===== config.mk =====
export PLATFORM = asap7
export DESIGN_NAME = hazard_ctrl
export DESIGN_NICKNAME = d
export VERILOG_FILES = /design/src/rtl/hazard_ctrl.sv
export SDC_FILE = /design/constraint.sdc
export NUM_CORES = 1
export LEC_CHECK = 0
export BUFFER_PORTS_ARGS = -buffer_cell BUFx4_ASAP7_75t_R
export CAP_MARGIN = 20
export CORE_UTILIZATION = 45
export CORNER = TC
export CTS_CLUSTER_SIZE = 30
export DETAILED_ROUTE_END_ITERATION = 16
export GPL_TIMING_DRIVEN = 0
export PLACE_DENSITY = 0.68
export SLEW_MARGIN = 20
export SYNTH_ARGS = -nofsm -noshare
export SYNTH_HDL_FRONTEND = slang
export SYNTH_SLANG_ARGS = --single-unit
export TNS_END_PERCENT = 10

===== constraint.sdc =====
# times in ps, capacitances in fF
create_clock -name clk -period 365 [get_ports clk]
set_clock_uncertainty 5 [all_clocks]
set_input_delay 36.5 -clock clk [delete_from_list [all_inputs] [get_ports clk]]
set_output_delay 36.5 -clock clk [all_outputs]
set_load 0.5 [all_outputs]

===== src/rtl/hazard_ctrl.sv =====
// rtl/hazard_ctrl.sv - RV32I 5-stage hazard detection, operand forwarding and flush control
module hazard_ctrl #(
  parameter int CNT_W = 16
) (
  input  logic             clk,
  input  logic             rst_n,
  input  logic [4:0]       Rs1D,
  input  logic [4:0]       Rs2D,
  input  logic [4:0]       RdD,
  input  logic             UsesRs1D,
  input  logic             UsesRs2D,
  input  logic             RegWriteD,
  input  logic [1:0]       ResultSrcD,
  input  logic             PCSrcE,
  output logic             StallF,
  output logic             StallD,
  output logic             FlushD,
  output logic             FlushE,
  output logic [1:0]       ForwardAE,
  output logic [1:0]       ForwardBE,
  output logic [CNT_W-1:0] StallCount,
  output logic [CNT_W-1:0] FlushCount
);

  localparam logic [CNT_W-1:0] CNT_MAX = '1;

  logic [4:0] rs1_e;
  logic [4:0] rs2_e;
  logic [4:0] rd_e;
  logic       reg_write_e;
  logic       load_e;
  logic [4:0] rd_m;
  logic       reg_write_m;
  logic [4:0] rd_w;
  logic       reg_write_w;
  logic       lw_stall;

  // M beats W so the youngest producer wins; x0 is hardwired zero and never forwarded.
  function automatic logic [1:0] fwd_sel(input logic [4:0] rs, input logic [4:0] rdm,
                                         input logic wm, input logic [4:0] rdw,
                                         input logic ww);
    logic [1:0] sel;
    sel = 2'b00;
    if (wm && (rdm != 5'd0) && (rdm == rs))
      sel = 2'b10;
    else if (ww && (rdw != 5'd0) && (rdw == rs))
      sel = 2'b01;
    return sel;
  endfunction

  always_comb begin
    lw_stall = load_e && (rd_e != 5'd0) &&
               ((UsesRs1D && (Rs1D == rd_e)) || (UsesRs2D && (Rs2D == rd_e)));
  end

  // A resolved branch makes the decode instruction wrong-path, so it overrides the stall.
  assign StallF    = lw_stall && !PCSrcE;
  assign StallD    = lw_stall && !PCSrcE;
  assign FlushD    = PCSrcE;
  assign FlushE    = lw_stall || PCSrcE;
  assign ForwardAE = fwd_sel(rs1_e, rd_m, reg_write_m, rd_w, reg_write_w);
  assign ForwardBE = fwd_sel(rs2_e, rd_m, reg_write_m, rd_w, reg_write_w);

  always_ff @(posedge clk or negedge rst_n) begin
    if (!rst_n) begin
      rs1_e       <= 5'd0;
      rs2_e       <= 5'd0;
      rd_e        <= 5'd0;
      reg_write_e <= 1'b0;
      load_e      <= 1'b0;
      rd_m        <= 5'd0;
      reg_write_m <= 1'b0;
      rd_w        <= 5'd0;
      reg_write_w <= 1'b0;
    end else begin
      if (FlushE) begin
        rs1_e       <= 5'd0;
        rs2_e       <= 5'd0;
        rd_e        <= 5'd0;
        reg_write_e <= 1'b0;
        load_e      <= 1'b0;
      end else begin
        rs1_e       <= Rs1D;
        rs2_e       <= Rs2D;
        rd_e        <= RdD;
        reg_write_e <= RegWriteD;
        load_e      <= (ResultSrcD == 2'b01);
      end
      rd_m        <= rd_e;
      reg_write_m <= reg_write_e;
      rd_w        <= rd_m;
      reg_write_w <= reg_write_m;
    end
  end

  always_ff @(posedge clk or negedge rst_n) begin
    if (!rst_n) begin
      StallCount <= '0;
      FlushCount <= '0;
    end else begin
      if (StallD && (StallCount != CNT_MAX))
        StallCount <= StallCount + CNT_W'(1);
      if (FlushD && (FlushCount != CNT_MAX))
        FlushCount <= FlushCount + CNT_W'(1);
    end
  end

endmodule


* After elaboration in Yosys (flattened, before gate mapping)
Cells that the tools add are included. Widths: inputs -> output; s select.
Storage, ports and cells: word-level logic and storage cells 50, register bits after elaboration 61, input bits 23, output and inout port bits 40
Operators by class: reduce and logical (&&, ||, !) cells 19, mux-type cells 9, add/sub/neg operators 2, equality and inequality tests 9
Operators by type and width (count):
- $add 16x1->16 const B | 2
- $ne 16x16->1 const B | 2
- $eq 5x5->1 | 6
- $mux 5 | 3
- $reduce_bool 5->1 | 3
- $logic_and 1x1->1 | 13
- $mux 1 | 4
- $mux 2 | 2
- $eq 2x1->1 const B | 1
- $logic_or 1x1->1 | 2
- $logic_not 1->1 | 1

* Logic depth before layout (Yosys ltp)
Gate-level depths: netlist of the first run.
depth after elaboration 6, mapped depth 8, mapped depth without buffers 6

* Worst setup path before layout of the first run
Ideal clock, no wire load.
path kind flip-flop to flip-flop, start point register StallCount[1], end point register StallCount[1], period minus slack after synthesis 333.8 ps, buffers on the path 1, library setup time 28.1 ps, stages on the path, launching flop included 7, slack 31.2 ps, required time 331.9 ps, arrival 300.7 ps, path through DFFASRHQNx1 -> OR4x1 -> OR4x2 -> OR5x1 -> BUFx6f -> AND3x2 -> XNOR2x1
On the way: word-level cells in the longest chain between the ends 2, elaborated cells on any way between the ends 3, classes of those cells add/sub: 1; eq/ne: 1; reduce/logical: 1
RTL lines:
- start, declared | line 21 | output logic [CNT_W-1:0] StallCount,
- start signal, assigned | line 102 | StallCount <= StallCount + CNT_W'(1);
- branches (longest 2 deep; another with $add 16x1->16)
Parallel ways; which one is timed is not known. A chain may end at the register's enable or synchronous reset.

* Worst setup path in the final report of the first run
start point register StallCount[1], end point register StallCount[13]
Same word-level chain as after synthesis.

==> results.md, run 1 <==
- Wire length per cell: 1.48 um
- Post-DP HPWL: 563 um
- Largest net degree at the start of global routing: 62
- Slew margin rel.: 0.471
- CP max-delay cell: DFFASRHQNx1
- Cell Area, Placed: 55.6 um^2
- Final setup violation count: 0
- Post-synth ARST share: 1.00
- CTS Buf Count: 9
- Crit path max fanout: 10
- Pwr Density: 7740 mW/mm^2
- DR vias: 2887
- Finished Cell Area: 59.3 um^2
- CTS tree: built
- Internal: 0.316 mW
- Drt drc: 0
- Clk pwr share: 0.297
- Die Wd: 11.9 um
- VDD IR-drop max: 0.00241 V
- Initial Util: 0.464
- Most frequent cells in the layout: DFFASRHQNx1 (61), TIEHIx1 (61), BUFx4 (61), INVx1 (50), BUFx2 (32)
- Vias in the first global route: 2859
- Register area share after synthesis: 0.519
- Routed Antenna Nets: 0
- FMAX: ~2800 MHz
- Worst slew pin tran: roughly 170 ps
- Port-buffer cells: 62
- Cell type with the largest total area after synthesis: DFFASRHQNx1
- Pre-antenna DRT Iters: 2
- Clock slew seen by the registers of the worst setup and hold paths: 33 ps
- Synthesized area: between 40 and 50 um^2
- Final hold vios: 0
- Gate power share: 0.267
- Post-Route WL: 753 um
- Post-Syn Area per Cell: ~0.16 um^2
- Startpoint Class: flop
- Primary FF master, synth: DFFASRHQNx1
- P_sw: 0.143 mW
- Max-cap violations: 0
- Std-Cell Rows: 36
- Final Critical Period: 354 ps
- Crit path cell chain: OR4x1 > OR4x2 > OR5x1 > BUFx6f > AND3x2 > XNOR2x1
- Die Area: 143 um^2
- Switching share of power: 0.312
- Yosys reg bits: 61
- Placed Cells: 468
- Grt ovf: 0
- Pleak: 47.2 nW
- Area grow syn2layout: 33.1%
- Yosys warns: 1
- Ratio of cells with drive above 1 in the final layout: 0.443
- Aggregate global-route resource usage: 0.0705
- Top-area cell type share of the netlist area: 0.519
- Crit path kind: flop to flop
- Core footprint: 96.1 um^2
- Period utilization: 0.969
- Critical Path AT: 390 ps
- Die height: 11.9 um
- Crit. End Element: flop
- Yosys cell types: 30
- Required @ worst endpoint: 402 ps
- Sequential Power Share: 0.436
- Status: completed
- Filler cells: 492
- Slew Limit Fails: 0
- Slowest cell delay on critical path: 81 ps
- Layout Cells excl Fill: 510
- Clock root cell: BUFx2
- Clock Sinks: 61
- Top post-synthesis cells by area: DFFASRHQNx1 (52%), XNOR2x2 (10%), INVx1 (5.0%), XOR2x2 (4.7%), AND2x2 (4.1%)
- Unrepaired setup endpoints after global routing: yes
- Drt via density: 5.66
- Worst-Skew Late Latency: 63 ps
- Antenna Cells: 0
- Final nets: 456
- Final RePlAce weighted congestion: 0.545
- Global-route wire length before repair: 1260 um
- Boundary Pins: 63
- Clk buf depth: 2
- Drt first-iter violations: 94
- Worst Hold Class: primary input to flop
- Cells after Synth: 274
- H-tree Lvls: 3
[registers in the layout (all words and copies together) (netlist names)]
signal / cells
FlushCount: 16
StallCount: 16
load_e: 1
rd_e: 5
rd_m: 5
rd_w: 5
reg_write_e: 1
reg_write_m: 1
reg_write_w: 1
rs1_e: 5
rs2_e: 5
[power by group through the flow]
stage | combinational [mW] | clock (mW) | sequential, mW
after global placement | 0.116 | 0 | 0.205
after floorplan | 0.0755 | 0 | 0.202
after global routing | 0.129 | 0.144 | 0.202
final | 0.122 | 0.136 | 0.200
after detailed placement | 0.117 | 0 | 0.205
after CTS | 0.123 | 0.137 | 0.200
[critical path, delay by kind of cell (launching register included)]
kind	cells	cell delay (ps)
and+or+nand+nor	4	200
xor gates and xnor gates	1	12
DFF	1	81
buffers and inverters	1	32
[per-stage QoR]
stage                util  hold slack [ps]  setup TNS (ps)  total power, mW  worst slack [ps]
floorplan               -             10.3               0            0.278              31.2
global placement    0.579             42.2               0            0.321              9.78
detailed placement  0.579             42.8               0            0.322              9.04
CTS                 0.618             5.75           -6.76            0.460             -6.76
global route        0.617            0.389          -0.887            0.475            -0.887
finish              0.617             6.08               0            0.459              11.3
[synth_stat cells, drive strengths merged, types with 2 or more instances]
library cell  count
AND2             21
OR4              10
AND5              3
DFFASRHQN        61
AOI21             3
OAI21             6
XOR2             13
OR3              12
INV              52
NAND2             6
NOR3              3
AND4              8
OR5               3
BUF               8
XNOR2            37
AND3             14
NOR2              7
OA21              2
[repair_timing]
| action | CTS | global route |
|---|---|---|
| setup endpoints to repair | 3 | 3 |
| endpoints found under the hold margin | 52 | 2 |
| setup buffers | 9 | 1 |
| resized for setup | 5 | 3 |
| pin swaps | 8 | 7 |
| hold buffers | 19 | 1 |
[metal layers]
metal	up-vias	wire length [um]	global-route usage	share of wire
M7	-	0	0	0
M4	46	55	0.0279	0.073
M3	130	382	0.144	0.51
M2	1602	264	0.144	0.35
M5	0	49	0.0322	0.065
M1	1109	-	-	-
M6	0	0	0	0
[cell families (layout without fill, tap and decap cells)]
kind of cell,count (synthesis),in the layout,synth area share
XOR/XNOR,50,50,0.183
AO/OA/AOI/OAI,14,14,0.0380
flip-flops,61,61,0.519
AND/OR/NAND/NOR,88,88,0.192
buffers and inverters,60,164,0.0671
other,1,61,0.000982
[final timing paths]
check	start	to	slack, ps	depth (start not counted)
max in group asynchronous	rst_n	StallCount[0]	289	3
setup / recovery	StallCount[1]	StallCount[13]	11	6
min in group asynchronous	rst_n	StallCount[15]	10	3
setup reg to reg	StallCount[1]	StallCount[13]	11	6
hold / removal	ResultSrcD[1]	load_e	6	4
hold reg to reg	reg_write_e	reg_write_m	37	1
[final cells by class]
type                       instances  area, um^2  share of cell area
multi-input combinational        152        18.4               0.311
clock inverter                     4       0.335             0.00566
inverter                          52        2.30              0.0389
timing repair buffer              92        8.70               0.147
clock buffer                      12        1.24              0.0209
buffer                             4       0.365             0.00615
tie                               61        2.67              0.0450
sequential                        61        23.1               0.390
tap                               72        2.10              0.0354
(Power assumes the default switching activity.)
==> run 2: changes to the inputs <==
==> constraint.sdc (replaced) <==
# times in ps, capacitances in fF
create_clock -name clk -period 365 [get_ports clk]
set_clock_uncertainty 5 [all_clocks]
set_input_delay 109.5 -clock clk [delete_from_list [all_inputs] [get_ports clk]]
set_output_delay 109.5 -clock clk [all_outputs]
set_load 0.5 [all_outputs]
==> run 2 against run 1 <==
Net effect: the flow now finishes with violations (negative setup slack); highest routed layer unchanged; first-iteration DRC count rose by 13%; combinational power fell by 3%; setup slack got worse by 72 ps; register-to-register slack improved by 2 ps; die area did not move; largest power group unchanged; design area fell by 1.7%; clock power rose by 15%; routed wire length fell by 0.13%.
==> results.md, run 2 (synthesis results as in run 1) <==
- Port-buffer cells: 62 (unchanged)
- Die Wd: 11.9 um (unchanged)
- Startpoint Class: flop
- FF-to-FF setup slack: 14 ps (+2 ps)
- Crit path cell chain: XOR2x2 > AND4x1 > AND3x1 > OA211x2 > BUFx6f > BUFx6f
- Setup slack after layout: -60.4 ps (-71.6 ps)
- Period utilization: 1.17 (+0.196)
- Violated checks: negative setup slack
- Die Area: 143 um^2 (unchanged)
- Finished Cell Area: 58.3 um^2 (-1.7%)
- Most Frequent Cell on Critical Path: BUFx6f
- Pwr Density: 8150 mW/mm^2 (+5.3%)
- Final hold vios: 0 (unchanged)
- Aggregate global-route resource usage: 0.0705 (about the same)
- Post-DP HPWL: 582 um (+3.3%)
- DR WL M3: 388 um (+1.6%)
- Boundary Pins: 63 (unchanged)
- Clk buf depth: 2 (unchanged)
- FMAX: 2350 MHz (-17%)
- Routed Antenna Nets: 0 (unchanged)
- Clock Sinks: 61 (unchanged)
- Antenna Cells: 0 (unchanged)
- Required @ worst endpoint: 251 ps (-151 ps)
- Drt drc: 0 (unchanged)
- M2 WL: 260 um (-1.5%)
- Final nets: 435 (-4.6%)
- Grt ovf: 0 (unchanged)
- Pleak: 47.3 nW (about the same)
- Max-cap violations: 0 (unchanged)
- Area grow syn2layout: 30.8%
- DR vias: 2746 (-4.9%)
- Critical Path AT: 311 ps (-79 ps)
- Pre-antenna DRT Iters: 2 (unchanged)
- Crit path max fanout: 4 (-6)
- Wire length per cell: 1.54 um (+4.2%)
- Drt first-iter violations: 106 (+13%)
- Worst slew pin tran: 153 ps (-16.6 ps)
- Worst-Skew Late Latency: 62 ps (about the same)
- Clock root cell: BUFx2
- Unrepaired setup endpoints after global routing: yes
- Std-Cell Rows: 36 (unchanged)
- WP buf/inv: 2 (+1)
- Slew Limit Fails: 0 (unchanged)
- Final RePlAce weighted congestion: 0.526 (-3.3%)
- Final Critical Period: 425 ps (+71.6 ps)
- Crit. End Element: output port
- CTS Hold Bufs: 0 (-19)
- Drt via density: 5.62 (-0.80%)
- Worst Hold Class: flop to flop
- Post-Route WL: 752 um (-0.13%)
- Ratio of cells with drive above 1 in the final layout: 0.415 (-0.0281)
- Final setup violation count: 7 (+7)
- Placed Cells: 468 (unchanged)
- CTS Buf Count: 9 (unchanged)
- CP top delay family: flip-flops
- VDD IR-drop max: 0.00261 V (+8.0%)
- CP max-delay cell: DFFASRHQNx1
- Global-route wire length before repair: 1250 um (-0.16%)
- Vias in the first global route: 2824 (-1.2%)
- H-tree Lvls: 3 (unchanged)
- Slowest cell delay on critical path: 78 ps (-3 ps)
- Slew margin rel.: 0.523 (+0.0520)
- Most frequent cells in the layout: DFFASRHQNx1 (61), TIEHIx1 (61), BUFx4 (56), INVx1 (50), XNOR2x2 (28)
- Layout Cells excl Fill: 489 (-4.1%)
- CTS tree: built
- M4 wire len: 55 um (unchanged)
- Crit path kind: flop to output port
- Status: finished with violations
- Largest net degree at the start of global routing: 62 (unchanged)
- Die height: 11.9 um (unchanged)
- Initial Util: 0.464 (unchanged)
- Top Registers: FlushCount (16), StallCount (16)
- Core footprint: 96.1 um^2 (unchanged)
- Cell Area, Placed: 55.9 um^2 (+0.66%)
- Clock slew seen by the registers of the worst setup and hold paths: 30 ps (-3 ps)
-- run 2: cell types whose count changed in the layout (fill, tap and decap cells not counted) --
| cell | previous run | this run |
|---|---|---|
| BUFx8 | 1 | 3 |
| BUFx6f | 2 | 6 |
| BUFx2 | 32 | 10 |
| BUFx10 | 2 | 3 |
| BUFx4 | 61 | 56 |
| BUFx4f | 0 | 2 |
| INVx4 | 3 | 0 |
-- run 2: stage by stage --
step	hold WS [ps]	utilization	power [mW]	setup WS, ps	setup TNS (ps)
2_1_floorplan	41.6	-	0.278	-25.6	-59.3
3_3_place_gp	42.1	0.582	0.321	-87.8	-354
3_5_place_dp	42.8	0.582	0.323	-88.0	-365
4_1_cts	36.8	0.607	0.477	-68.4	-312
5_1_grt	38.2	0.607	0.491	-74.8	-373
6_report	35.8	0.607	0.475	-60.4	-281
-- run 2: final timing paths --
path	startpoint	endpoint	cells past startpoint
setup / recovery	rd_e[4]	StallF	6
hold / removal	reg_write_e	reg_write_m	1
setup reg to reg	StallCount[1]	StallCount[13]	6
hold reg to reg	reg_write_e	reg_write_m	1
max in group asynchronous	rst_n	rs2_e[2]	1
min in group asynchronous	rst_n	FlushCount[13]	1
-- run 2: layout make-up --
type,instances,area (um^2)
repair buffers,70,7.23
multi-input cells,152,18.4
tie cells,61,2.67
well taps,72,2.10
fillers,505,37.8
clock buffers,15,1.79
flip-flops and latches,61,23.1
clock inverters,1,0.0729
plain buffers,5,0.539
inverters,52,2.30
-- run 2: power breakdown --
part	internal, mW	switching (mW)
clock network	0.0871	0.0691
logic	0.0728	0.0456
registers	0.178	0.0219
-- run 2: per-layer routing --
metal,track usage,share of wire,vias to the layer above
M2,0.137,0.35,1502
M5,0.0339,0.064,0
M7,0,0,-
M6,0,0,0
M1,-,-,1065
M3,0.151,0.52,129
M4,0.0244,0.073,50
-- run 2: what timing repair did --
item	CTS	global route
endpoints found under the setup margin	7	7
setup buffers	8	0
resized for setup	10	3
pin swaps	5	5
-- run 2: worst reg2reg max path, delay by kind of cell (launching register included) --
family,cells,stage delay [ps]
xor+xnor,1,12
simple gates,4,202
flops,1,81
buf+inv,1,32
==> run 3: changes to the inputs <==
--- a/config.mk
+++ b/config.mk
@@ -7,12 +7,12 @@
 export LEC_CHECK = 0
 export BUFFER_PORTS_ARGS = -buffer_cell BUFx4_ASAP7_75t_R
 export CAP_MARGIN = 20
-export CORE_UTILIZATION = 45
+export CORE_UTILIZATION = 50
 export CORNER = TC
 export CTS_CLUSTER_SIZE = 30
 export DETAILED_ROUTE_END_ITERATION = 16
 export GPL_TIMING_DRIVEN = 0
-export PLACE_DENSITY = 0.68
+export PLACE_DENSITY = 0.74
 export SLEW_MARGIN = 20
 export SYNTH_ARGS = -nofsm -noshare
 export SYNTH_HDL_FRONTEND = slang
==> run 3 against run 2 <==
Net effect: the flow still finishes with violations (negative setup slack); critical path type unchanged; largest cell class unchanged; highest routed layer unchanged; sequential cell count did not move; critical endpoint unchanged; clock power fell by 13%; worst hold slack improved by 5.2 ps; sequential share of layout area fell by 0.32 points.
==> results.md, run 3 (synthesis results as in run 1) <==
- Setup slack after layout: -57.6 ps (+2.76 ps)
- Final RePlAce weighted congestion: 0.545 (+3.6%)
- FMAX: 2370 MHz (+0.65%)
- Post-DP HPWL: 561 um (-3.6%)
- Worst R2R Path Depth: 10 (+4)
- Final core occ: 0.681 (+0.0743)
- M4 wire len: 56 um (+1.8%)
- Slew margin rel.: 0.539 (+0.0158)
- Critical path depth: 6 (unchanged)
- Worst slew pin tran: 148 ps (-5.06 ps)
- Final nets: 437 (+0.46%)
- Footprint of the multi-input gates: 18.7 um^2 (+1.7%)
- Final Critical Period: 423 ps (-2.76 ps)
- Routed Antenna Nets: 0 (unchanged)
- Crit path max fanout: 4 (unchanged)
- Aggregate global-route resource usage: 0.0725 (+0.00194)
- Die Wd: 11.4 um (-4.3%)
- Initial Util: 0.516 (+0.0527)
- VDD IR-drop max: 0.00223 V (-14%)
- CP top delay family: flip-flops
- Clock Sinks: 61 (unchanged)
- Vias in the first global route: 2782 (-1.5%)
- Post-Route WL: 725 um (-3.6%)
- Most frequent cells in the layout: DFFASRHQNx1 (61), TIEHIx1 (61), BUFx4 (57), INVx1 (50), XNOR2x2 (28)
- Filler cells: 460 (-8.9%)
- Crit path cell chain: XOR2x2 > AND4x1 > AND3x1 > OA211x2 > BUFx6f > BUFx6f
- Drt first-iter violations: 68 (-36%)
- Pwr Density: 7750 mW/mm^2 (-4.9%)
- FF-to-FF setup slack: -2 ps (-16 ps)
- Slew Limit Fails: 0 (unchanged)
- Crit path kind: flop to output port
- H-tree Lvls: 3 (unchanged)
- Slowest cell delay on critical path: 78 ps (about the same)
- Final hold vios: 0 (unchanged)
- Crit Reg-Reg Startpoint: rd_e[4]
- CP startpoint: rd_e[4]
- Crit path to: StallF
- Worst Hold Class: flop to flop
- Most Frequent Cell on Critical Path: BUFx6f
- Max-cap violations: 0 (unchanged)
- Reg2reg end: StallCount[11]
- DR WL M3: 375 um (-3.4%)
- Final TNS setup: -272 ps (+9.25 ps)
- Die height: 11.4 um (-4.3%)
- Period utilization: 1.16 (-0.00757)
- Core footprint: 86.3 um^2 (-10%)
- Violated checks: negative setup slack
- M2 WL: 247 um (-5.0%)
- Drt via density: 5.66 (+0.84%)
- Gate power share: 0.262 (+0.013)
- Drt drc: 0 (unchanged)
- Status: finished with violations
- Critical Path AT: 308 ps (-3 ps)
- Area grow syn2layout: 31.9%
- Worst-Skew Late Latency: 63 ps (about the same)
- Internal: 0.319 mW (-5.6%)
- Clock root cell: BUFx2
- WP buf/inv: 2 (unchanged)
- Clk pwr share: 0.299 (-0.030)
- Layout Cells excl Fill: 486 (-0.61%)
- Top sig layer: M5
- Unrepaired setup endpoints after global routing: yes
- Placed Cells: 464 (-0.85%)
- Overall power: 0.455 mW (-4.1%)
- Clk buf depth: 2 (unchanged)
- CP max-delay cell: DFFASRHQNx1
- Top Registers: FlushCount (16), StallCount (16)
- Final setup violation count: 11 (+4)
- Antenna Cells: 0 (unchanged)
- Pre-antenna DRT Iters: 3 (+1)
- Largest net degree at the start of global routing: 62 (unchanged)
- Grt ovf: 0 (unchanged)
- P_sw: 0.136 mW (-0.51%)
- Die Area: 131 um^2 (-8.4%)
- Crit. End Element: output port
- CTS tree: built
- Wire length per cell: 1.49 um (-3.0%)
- Required @ worst endpoint: 251 ps (about the same)
- Ratio of cells with drive above 1 in the final layout: 0.416 (+0.00140)
- Clock slew seen by the registers of the worst setup and hold paths: 29 ps (about the same)
- CTS Buf Count: 9 (unchanged)
- Port-buffer cells: 62 (unchanged)
- Std-Cell Rows: 34 (-5.6%)
- Switching share of power: 0.298 (+0.0109)
- Pre-CTS setup slack: -87.5 ps (+0.477 ps)
- Pleak: 48.9 nW (+3.5%)
- Global-route wire length before repair: 1230 um (-1.6%)
- Boundary Pins: 63 (unchanged)
- CTS Hold Bufs: 0 (unchanged)
- Register area: 23.1 um^2 (unchanged)
- Sequential Power Share: 0.439 (+0.017)
- Startpoint Class: flop
- DR vias: 2752 (+0.22%)
==> run 3: worst min path at each step <==
stage / startpoint / endpoint / slack [ps] / depth (start not counted)
6_report: reg_write_e / reg_write_m / 41 / 1
5_1_grt: reg_write_e / reg_write_m / 42 / 1
4_1_cts: reg_write_e / reg_write_m / 41 / 1
3_5_place_dp: reg_write_e / reg_write_m / 45 / 1
3_3_place_gp: reg_write_e / reg_write_m / 42 / 1
2_1_floorplan: reg_write_e / reg_write_m / 42 / 1
==> run 3: final cells by class <==
class,instances,area share
flip-flops and latches,61,0.394
multi-input cells,152,0.319
repair buffers,72,0.133
tie cells,61,0.0454
inverters,52,0.0392
well taps,68,0.0338
clock buffers,13,0.0241
plain buffers,5,0.00919
clock inverters,2,0.00273
==> run 3: metrics by stage <==
step | cell area, um^2 | hold WS (ps)
CTS | 58.3 | 40.9
finish | 58.7 | 41.0
detailed placement | 55.8 | 44.7
floorplan | 47.5 | 41.6
global route | 58.7 | 42.1
global placement | 55.8 | 42.1
==> run 3: per-layer routing <==
metal  track usage  vias to the layer above
M1               -                     1073
M2           0.142                     1508
M3           0.146                      122
M4          0.0334                       49
M5          0.0358                        0
M6               0                        0
M7               0                        -
==> run 3: worst reg2reg max path: cells and delay by family, from the launching register on <==
| kind | cells | stage delay [ps] |
|---|---|---|
| DFF | 1 | 78 |
| buffers and inverters | 4 | 75 |
| and+or+nand+nor | 3 | 93 |
| xor gates and xnor gates | 2 | 65 |
| AOI/OAI and AO/OA | 1 | 36 |
==> run 3: repair_timing <==
| action | 4_1_cts | 5_1_grt |
|---|---|---|
| pin swaps | 11 | 7 |
| setup buffers | 9 | 1 |
| resized for setup | 17 | 6 |
| endpoints found under the setup margin | 7 | 14 |
==> run 3: power groups by stage <==
stage | Combinational (mW) | Sequential [mW] | Clock [mW]
3_3_place_gp | 0.116 | 0.205 | 0
6_report | 0.119 | 0.200 | 0.136
2_1_floorplan | 0.0757 | 0.202 | 0
3_5_place_dp | 0.118 | 0.205 | 0
5_1_grt | 0.126 | 0.202 | 0.144
4_1_cts | 0.120 | 0.200 | 0.138
